`config.mk`:
```
export PLATFORM = asap7
export DESIGN_NAME = wheel_brake
export DESIGN_NICKNAME = d
export VERILOG_FILES = /design/src/rtl/wheel_brake.sv
export SDC_FILE = /design/constraint.sdc
export NUM_CORES = 1
export LEC_CHECK = 0
export ABC_AREA = 1
export CORE_MARGIN = 1.5
export CORE_UTILIZATION = 70
export CORNER = TC
export CTS_BUF_LIST = BUFx4_ASAP7_75t_R BUFx8_ASAP7_75t_R
export DETAILED_ROUTE_END_ITERATION = 12
export DONT_BUFFER_PORTS = 1
export PLACE_DENSITY = 0.95
export SLEW_MARGIN = 25
export SYNTH_ARGS = -nofsm -noshare
export SYNTH_HDL_FRONTEND = slang
export SYNTH_SLANG_ARGS = --single-unit
export TNS_END_PERCENT = 20
```
`constraint.sdc`:
```
# times in ps, capacitances in fF
create_clock -name clk_i -period 630 [get_ports clk_i]
set_input_delay 0 -clock clk_i [delete_from_list [all_inputs] [get_ports clk_i]]
set_output_delay 0 -clock clk_i [all_outputs]
set_load 10 [all_outputs]
```
`src/rtl/wheel_brake.sv`:
```
// Spinning LED wheel that brakes over a random number of steps with growing intervals.
// Optional `WHEEL_DIR_EN adds dir_i to select decrementing advances.
module wheel_brake #(
    parameter int N_POS     = 8,
    parameter int POS_W     = 3,
    parameter int RAND_W    = 4,
    parameter int MIN_STEPS = 4,
    parameter int DIV_W     = 4,
    parameter int DIV_INC   = 1
) (
    input  logic              clk_i,
    input  logic              rst_i,
    input  logic              tick_i,
    input  logic              stop_i,
`ifdef WHEEL_DIR_EN
    input  logic              dir_i,
`endif
    input  logic [RAND_W-1:0] rand_i,
    output logic [POS_W-1:0]  pos_o,
    output logic              running_o,
    output logic              done_o
);

    localparam int MAX_DIV = 2**DIV_W - 1;

    typedef enum logic [1:0] {RUN, BRAKE, STOPPED} state_t;

    state_t              state, state_nxt;
    logic [RAND_W:0]     steps, steps_nxt;
    logic [DIV_W-1:0]    div, div_nxt, div_grown;
    logic [DIV_W-1:0]    tcnt, tcnt_nxt;
    logic [DIV_W:0]      div_sum;
    logic [POS_W-1:0]    pos_nxt, pos_adv;
    logic                running_nxt, done_nxt;
    logic                dec, step_due;

`ifdef WHEEL_DIR_EN
    assign dec = dir_i;
`else
    assign dec = 1'b0;
`endif

    always_comb begin
        if (dec)
            pos_adv = (pos_o == '0) ? POS_W'(N_POS - 1) : pos_o - 1'b1;
        else
            pos_adv = (pos_o == POS_W'(N_POS - 1)) ? '0 : pos_o + 1'b1;
    end

    // A tick completes the current brake interval once tcnt+1 reaches div.
    assign step_due  = (({1'b0, tcnt} + 1'b1) == {1'b0, div});
    assign div_sum   = {1'b0, div} + (DIV_W + 1)'(DIV_INC);
    assign div_grown = (div_sum > (DIV_W + 1)'(MAX_DIV)) ? DIV_W'(MAX_DIV) : div_sum[DIV_W-1:0];

    // NOTE: sequential state uses non-blocking assignments so every register
    // samples the pre-edge values regardless of statement order.
    always_ff @(posedge clk_i or posedge rst_i) begin
        if (rst_i) begin
            state     <= RUN;
            pos_o     <= '0;
            running_o <= 1'b1;
            done_o    <= 1'b0;
            steps     <= '0;
            div       <= DIV_W'(1);
            tcnt      <= '0;
        end else begin
            state     <= state_nxt;
            pos_o     <= pos_nxt;
            running_o <= running_nxt;
            done_o    <= done_nxt;
            steps     <= steps_nxt;
            div       <= div_nxt;
            tcnt      <= tcnt_nxt;
        end
    end

    always_comb begin
        state_nxt = state;
        case (state)
            RUN:     if (stop_i) state_nxt = BRAKE;
            BRAKE: begin
                if (!stop_i)
                    state_nxt = RUN;
                else if (tick_i && step_due && steps == (RAND_W + 1)'(1))
                    state_nxt = STOPPED;
            end
            STOPPED: if (!stop_i) state_nxt = RUN;
            default: state_nxt = RUN;
        endcase
    end

    // NOTE: every variable gets a hold default before the case, so no path
    // leaves one unassigned and no latch is inferred.
    always_comb begin
        pos_nxt     = pos_o;
        steps_nxt   = steps;
        div_nxt     = div;
        tcnt_nxt    = tcnt;
        running_nxt = (state_nxt != STOPPED);
        done_nxt    = (state == BRAKE) && (state_nxt == STOPPED);
        case (state)
            RUN: begin
                if (stop_i) begin
                    steps_nxt = {1'b0, rand_i} + (RAND_W + 1)'(MIN_STEPS);
                    div_nxt   = DIV_W'(1);
                    tcnt_nxt  = '0;
                end else if (tick_i) begin
                    pos_nxt = pos_adv;
                end
            end
            BRAKE: begin
                if (!stop_i) begin
                    steps_nxt = '0;
                    div_nxt   = DIV_W'(1);
                    tcnt_nxt  = '0;
                end else if (tick_i) begin
                    if (step_due) begin
                        pos_nxt   = pos_adv;
                        tcnt_nxt  = '0;
                        div_nxt   = div_grown;
                        steps_nxt = steps - 1'b1;
                    end else begin
                        tcnt_nxt = tcnt + 1'b1;
                    end
                end
            end
            default: ;
        endcase
    end

endmodule

```
After elaboration in Yosys (flattened, before gate mapping)
Cells that the tools add are included.

Add/subtract/negate cells: 6. Magnitude comparators: 1. Eq/ne operators: 15. Mux-type cells: 28. Reduce and logical (&&, ||, !) cells: 8.

Operator list (number): $mux 4 (9); $mux 5 (4); $mux 3 (6); $pmux 4 s2 (2); $ne 2x2->1 const B (7); $add 4x1->5 const B (2); $pmux 5 s2 (1); $mux 2 (4); $ne 3x3->1 const B (2); $pmux 2 s3 (1); $pmux 3 s2 (1); $reduce_and 6->1 (1); $add 4x3->5 const B (1); $eq 5x1->1 const B (1); $eq 5x4->1 (1); $gt 5x4->1 const B (1); $sub 5x1->5 const B (1); $add 4x1->4 const B (1); $eq 2x2->1 const B (2); $reduce_and 4->1 (1); $add 3x1->3 const B (1); $eq 3x3->1 const B (1); $logic_and 1x1->1 (3); $reduce_and 3->1 (1); other kinds (3) (3).

Register bits: 20. Input bits: 8.

Longest topological paths before layout
Gate-level depths: netlist of run 1.

Depth in word-level cells: 9. Gate-level depth with buffers: 12. Gate-level depth less buffers: 11.

Least setup slack after synthesis of run 1
OpenSTA, ideal clock, no wires.

Path kind: register to register. Start: reg tcnt[1]. End: reg div[1]. Setup time: 20.5 ps. Arrival time: 277.9 ps. Data required time: 609.5 ps. Path slack: 331.6 ps. Cell stages (with the launch flop): 11. Clock period less this slack: 298.4 ps. Cell sequence: DFFASRHQNx1 -> BUFx12f -> XOR2x2 -> XOR2x1 -> NAND2x1 -> NOR2x1 -> NAND2x2 -> NAND2x2 -> NAND2x2 -> NAND2x1 -> NAND2x2.

Cells in the longest elaborated chain, start to end: 4.

Ends and longest elaborated chain: start, declared (line 31) `logic [DIV_W-1:0] tcnt, tcnt_nxt;`; start signal, assigned (line 73) `tcnt <= tcnt_nxt;`; $add 4x1->5 (line 51) `assign step_due = (({1'b0, tcnt} + 1'b1) == {1'b0, div});`; $eq 5x4->1 (line 51); $ne 3x3->1 (no line); $reduce_and 4->1 (no line); end signal, assigned (line 72) `div <= div_nxt;`; end, declared (line 30) `logic [DIV_W-1:0] div, div_nxt, div_grown;`.

Every way passes these cells. A chain may end at the register's enable or synchronous reset.

Final worst setup path of run 1
Start: reg tcnt[0]. End: reg div[3].

Same word-level chain as after synthesis.

==> impl_metrics.ini, run 1 <==
[die]
row_count = 21
initial_core_util = 0.7401
die_area_um2 = 79.92
die_h_um = 8.940
fp.dieW_um = 8.940
core_um2 = 33.37
num_io_pins = 13

[critical_path]
r2r_cells = 9
worst-path-max-fanout = 16
critPathLaunchType = flop
arrival_ps = 428
endpoint_kind = flop
cp_cell_sequence = XOR2x2 -> XOR2x1 -> NAND2x1 -> NOR2x1 -> NAND2x2 -> NAND2x2 -> NAND2x2 -> NAND2x1 -> NAND2x2
crit_top_cell = NAND2x2
max_stage_delay_ps = 96
cpMaxStageDelayCell = DFFASRHQNx1
critPathRequiredTime_ps = 665
critPathKind = flop to flop

[cts]
htreeDepth = 1
numCtsBuffers = 3
clkLatencyLatePin_ps = 52
clock_sinks = 20
cts_root_buffer = BUFx4
cts_setup_buffers = 0
cts.clk_slew.worst_paths_ps = 23
cts_tree = built
clock_path_buffers = 2
post_cts_resized = 0
ctsHoldBuffers = 18

[yosys]
syn_inst = 176
synth_top_cell_area_share = 0.3070
synth_largest_area_cell = DFFASRHQNx1
netlist_area_um2 = 24.70
syn_avg_cell_area_um2 = 0.1403
ys_top_cells_by_area = DFFASRHQNx1 31%, NAND2x1 8.5%, NAND3x2 8.3%
yosysSeqAreaShare = 0.3070
synth-seq-cells = 20
ys_types = 31
yosysWarnings = 1

[detailed_routing]
wirelength_um = 434
m4_length_um = 35
wl_m2_um = 137
wl_per_cell_um = 1.722
drtAntennaViolNets = 0
firstDrtPassIters = 2
remaining_drc_errors = 0
viasPerCell = 6.194
wl_m3_um = 252
drt_iter0_markers = 56
num_vias = 1561

[timing]
period_needed_ps = 392.9
worst_pin_slew_ps = 158.7
setup_slack_ps = 237.1
finalMaxSlewViolations = 0
fin_crit_sh = 0.6236
setup_viol = 0
max_clock_freq_mhz = 2545
tns_ps = 0
hold_viol_final = 0
fin_skew_ps = 2.383
rsz0062_at_grt = no
slew_headroom = 0.5042

[finish]
layout_common_cells = 25 x INVx1, 24 x NAND2x1, 20 x DFFASRHQNx1, 20 x TIEHIx1, 18 x BUFx2
layout.cells.non_filler = 252
design_area_um2 = 27.35
layout-drive-gt1-share = 0.3048
fillers = 131
antenna_cells = 0
layout_commonest_cell = INVx1
area_delta_synth_final_pct = 10.74
nNetsFinal = 219

[placement]
dpl_worst_slack_ps = 242.2
dpl_cell_area_um2 = 25.56
hpwl_um = 304.7
dp_cells = 230
port_buffers = 0
gp_congestion = 0.5096

[power_and_ir_drop]
power_mw = 0.2078
powerDensity_nw_per_um2 = 7596
leakage_nw = 17.86
peakVddDrop_mv = 5.658

[grt]
grtUsageTotal = 0.07198
grt.overflow.total = 0
grt.m2_usage = 0.1433
grt_pass1_vias = 1557
global_route.usage.m4 = 0.01249
grt_pass1_wl_um = 729
use_m3 = 0.1734
busiest_layer = M3
grt_max_degree = 19

[worst_hold_path]
hp-class = input port to flop
min_path_cells = 4

[status]
outcome = completed

[job]
maxCapViolCount = 0
[per-stage QoR]
stage	utilization	hold WS, ps
floorplan	-	3.034
global placement	0.7658	3.626
detailed placement	0.7658	4.240
CTS	0.8196	0.7273
global route	0.8196	1.737
finish	0.8196	1.282
[synth_stat cells]
cell	number
INVx1	25
NAND2x1	24
DFFASRHQNx1	20
NAND2x2	10
NOR2x1	10
AND3x1	7
AO21x1	7
NAND3x2	7
OAI21x1	7
XOR2x2	7
AND2x2	5
AOI21x1	5
OR3x1	5
INVx2	4
NAND3x1	4
AO22x1	3
BUFx12f	3
NOR3x1	3
OA21x2	3
OAI22x1	3
BUFx2	2
NOR2x2	2
XNOR2x2	2
AND5x1	1
BUFx4f	1
BUFx6f	1
INVx3	1
OA211x2	1
OR4x1	1
TIEHIx1	1
XOR2x1	1
[kinds of logic (layout without fill, tap and decap cells)]
group	Yosys count	after routing	share of synthesized area
compound gates	29	29	0.1322
buf+inv	37	52	0.1051
flops	20	20	0.3070
other cells	1	20	0.001771
simple gates	79	79	0.3884
xor+xnor	10	10	0.06553
[report_power, final]
part / switching [mW] / internal, mW
Combinational: 0.0742 / 0.0487
Sequential: 0.0140 / 0.0449
Clock: 0.0120 / 0.0139
Total: 0.100 / 0.108
[state kept, by name, indices dropped and copies added, names as in the netlist]
signal     cells
steps          5
pos_o          3
running_o      1
tcnt           4
done_o         1
div            4
state          2
[final timing paths]
kind	from	to	slack (ps)
hold / removal	rand_i[1]	steps[1]	1
setup / recovery	tcnt[0]	div[3]	237
max in group asynchronous	rst_i	tcnt[3]	568
hold reg to reg	tcnt[3]	tcnt[3]	64
min in group asynchronous	rst_i	div[0]	19
setup reg to reg	tcnt[0]	div[3]	237
[metal layers]
layer	share of wire	vias to the layer above
M1	-	596
M2	0.32	863
M3	0.58	91
M4	0.081	11
M5	0.018	0
M6	0	0
M7	0	-
[cell type report]
type / instances / area, um^2 / share of cell area
clock buffer: 4 / 0.4811 / 0.01759
inverter: 30 / 1.400 / 0.05117
multi-input combinational: 118 / 14.48 / 0.5293
sequential: 20 / 7.582 / 0.2772
tap: 42 / 1.225 / 0.04478
tie: 20 / 0.8748 / 0.03198
timing repair buffer: 18 / 1.312 / 0.04797
[critical path, delay by kind of cell (launching register included)]
family / cells / cell delay [ps]
flops: 1 / 96
xor+xnor: 2 / 81
simple gates: 7 / 190
Power figures use the tool's default switching activity.
==> run 2: changes to the inputs <==
CORE_UTILIZATION = 65   (was 70)
PLACE_DENSITY = 0.91   (was 0.95)
clock period = 384 ps   (was 630 ps; I/O delays follow)
==> run 2 against run 1 <==
Net effect:
- largest power group unchanged
- first-iteration DRC count decreased by 46%
- core utilization down 5.0 points
- register-to-register slack worse by 210 ps
- critical path depth increased by 2
- highest routed layer unchanged
- sequential power increased by 64%
- non-clock buffer count up 5
==> impl_metrics.ini, run 2 (synthesized netlist as in run 1, its figures left out) <==
[finish]
antenna_cells = 0
nNetsFinal = 224
layout-drive-gt1-share = 0.3209
layout_common_cells = 25 x INVx1, 24 x NAND2x1, 20 x DFFASRHQNx1, 20 x TIEHIx1, 19 x BUFx2
layout.cells.non_filler = 259
layout_commonest_cell = INVx1
regMostFlops = steps
reg_top3 = steps: 5 flops, div: 4 flops, tcnt: 4 flops
area_delta_synth_final_pct = 12.93
largest_register_ffs = 5

[die]
num_io_pins = 13
row_count = 22
die_area_um2 = 83.98
initial_core_util = 0.6814
fp.dieW_um = 9.164
die_h_um = 9.164
core_um2 = 36.25

[grt]
grt_max_degree = 19
use_m3 = 0.1510
grt.overflow.total = 0
grtUsageTotal = 0.06673
grt_pass1_vias = 1529
global_route.usage.m4 = 0.01284
grt_pass1_wl_um = 737
grt.m2_usage = 0.1377
busiest_layer = M3

[timing]
setup_viol = 0
period_needed_ps = 357.8
fin_crit_sh = 0.9317
fin_skew_ps = 3.340
tns_ps = 0
holdWs_ps = 0.4199
worst_pin_slew_ps = 121.4
max_clock_freq_mhz = 2795
hold_viol_final = 0
finalMaxSlewViolations = 0
slew_headroom = 0.6208
rsz0062_at_grt = no

[detailed_routing]
wl_per_cell_um = 1.745
drt_iter0_markers = 30
wirelength_um = 452
remaining_drc_errors = 0
num_vias = 1623
viasPerCell = 6.266
drtAntennaViolNets = 0
firstDrtPassIters = 3

[critical_path]
endpoint_kind = flop
critPathLaunchType = flop
worst-path-max-fanout = 7
cpMaxStageDelayCell = DFFASRHQNx1
cp_cell_sequence = NOR2x2 -> AOI21x1 -> INVx2 -> AOI21x1 -> NOR2x2 -> INVx3 -> NAND2x2 -> NAND2x2 -> BUFx3 -> NAND3x1 -> NAND2x1
critPathRequiredTime_ps = 421
critPathKind = flop to flop
max_stage_delay_ps = 95
arrival_ps = 395

[cts]
cts_setup_buffers = 0
cts_tree = built
cts.clk_slew.worst_paths_ps = 22
numCtsBuffers = 3
cts_root_buffer = BUFx4
clkLatencyLatePin_ps = 53
post_cts_resized = 0
htreeDepth = 1
clock_path_buffers = 2
clock_sinks = 20

[power_and_ir_drop]
peakVddDrop_mv = 3.334
powerDensity_nw_per_um2 = 12460
leakage_nw = 18.63

[placement]
dp_cells = 236
hpwl_um = 308
gp_congestion = 0.4903
port_buffers = 0

[job]
maxCapViolCount = 0

[status]
outcome = completed

[worst_hold_path]
hp-class = input port to flop
## run 2: layout make-up
type	count	area, um^2
multi-input cells	118	14.48
flip-flops and latches	20	7.582
fillers	147	8.354
tie cells	20	0.8748
clock buffers	4	0.4811
inverters	30	1.400
well taps	44	1.283
repair buffers	23	1.793
## run 2: worst paths after layout
path | start | endpoint | slack, ps | depth (start not counted)
max in group asynchronous | rst_i | div[1] | 323 | 6
min in group asynchronous | rst_i | running_o | 17 | 6
worst min register to register | tcnt[3] | tcnt[3] | 64 | 1
worst min-delay path | rand_i[1] | steps[1] | 0.4 | 4
worst max-delay path | tcnt[0] | div[2] | 26 | 11
worst max register to register | tcnt[0] | div[2] | 26 | 11
## run 2: power by group
part | internal, mW | switching [mW]
logic | 0.0840 | 0.124
clock network | 0.0229 | 0.0198
registers | 0.0737 | 0.0229
## run 2: what timing repair did
item                                   CTS  global route
setup endpoints to repair                0             0
endpoints found under the hold margin   33             0
hold buffers                            19             0
## run 2: routing by layer
metal  routed length [um]  part of all wire
M5                     10             0.022
M6                      0                 0
M7                      0                 0
M4                     40             0.088
M3                    253              0.56
M2                    147              0.33
## run 2: worst max-delay path: cells and delay by family, from the launching register on
family / cells / cell delay (ps)
buffers and inverters: 3 / 70
AND/OR/NAND/NOR: 6 / 126
AO/OA/AOI/OAI: 2 / 47
flip-flops: 1 / 95
## run 2: metrics by stage
| step | worst slack (ps) | utilization | cell area (um^2) | power, mW |
|---|---|---|---|---|
| after floorplan | 85.56 | - | 25.53 | 0.2894 |
| after global placement | 40.14 | 0.7180 | 26.03 | 0.2929 |
| after detailed placement | 28.69 | 0.7180 | 26.03 | 0.2976 |
| after CTS | 33.21 | 0.7695 | 27.89 | 0.3433 |
| after global routing | 17.15 | 0.7695 | 27.89 | 0.3571 |
| final | 26.21 | 0.7695 | 27.89 | 0.3474 |
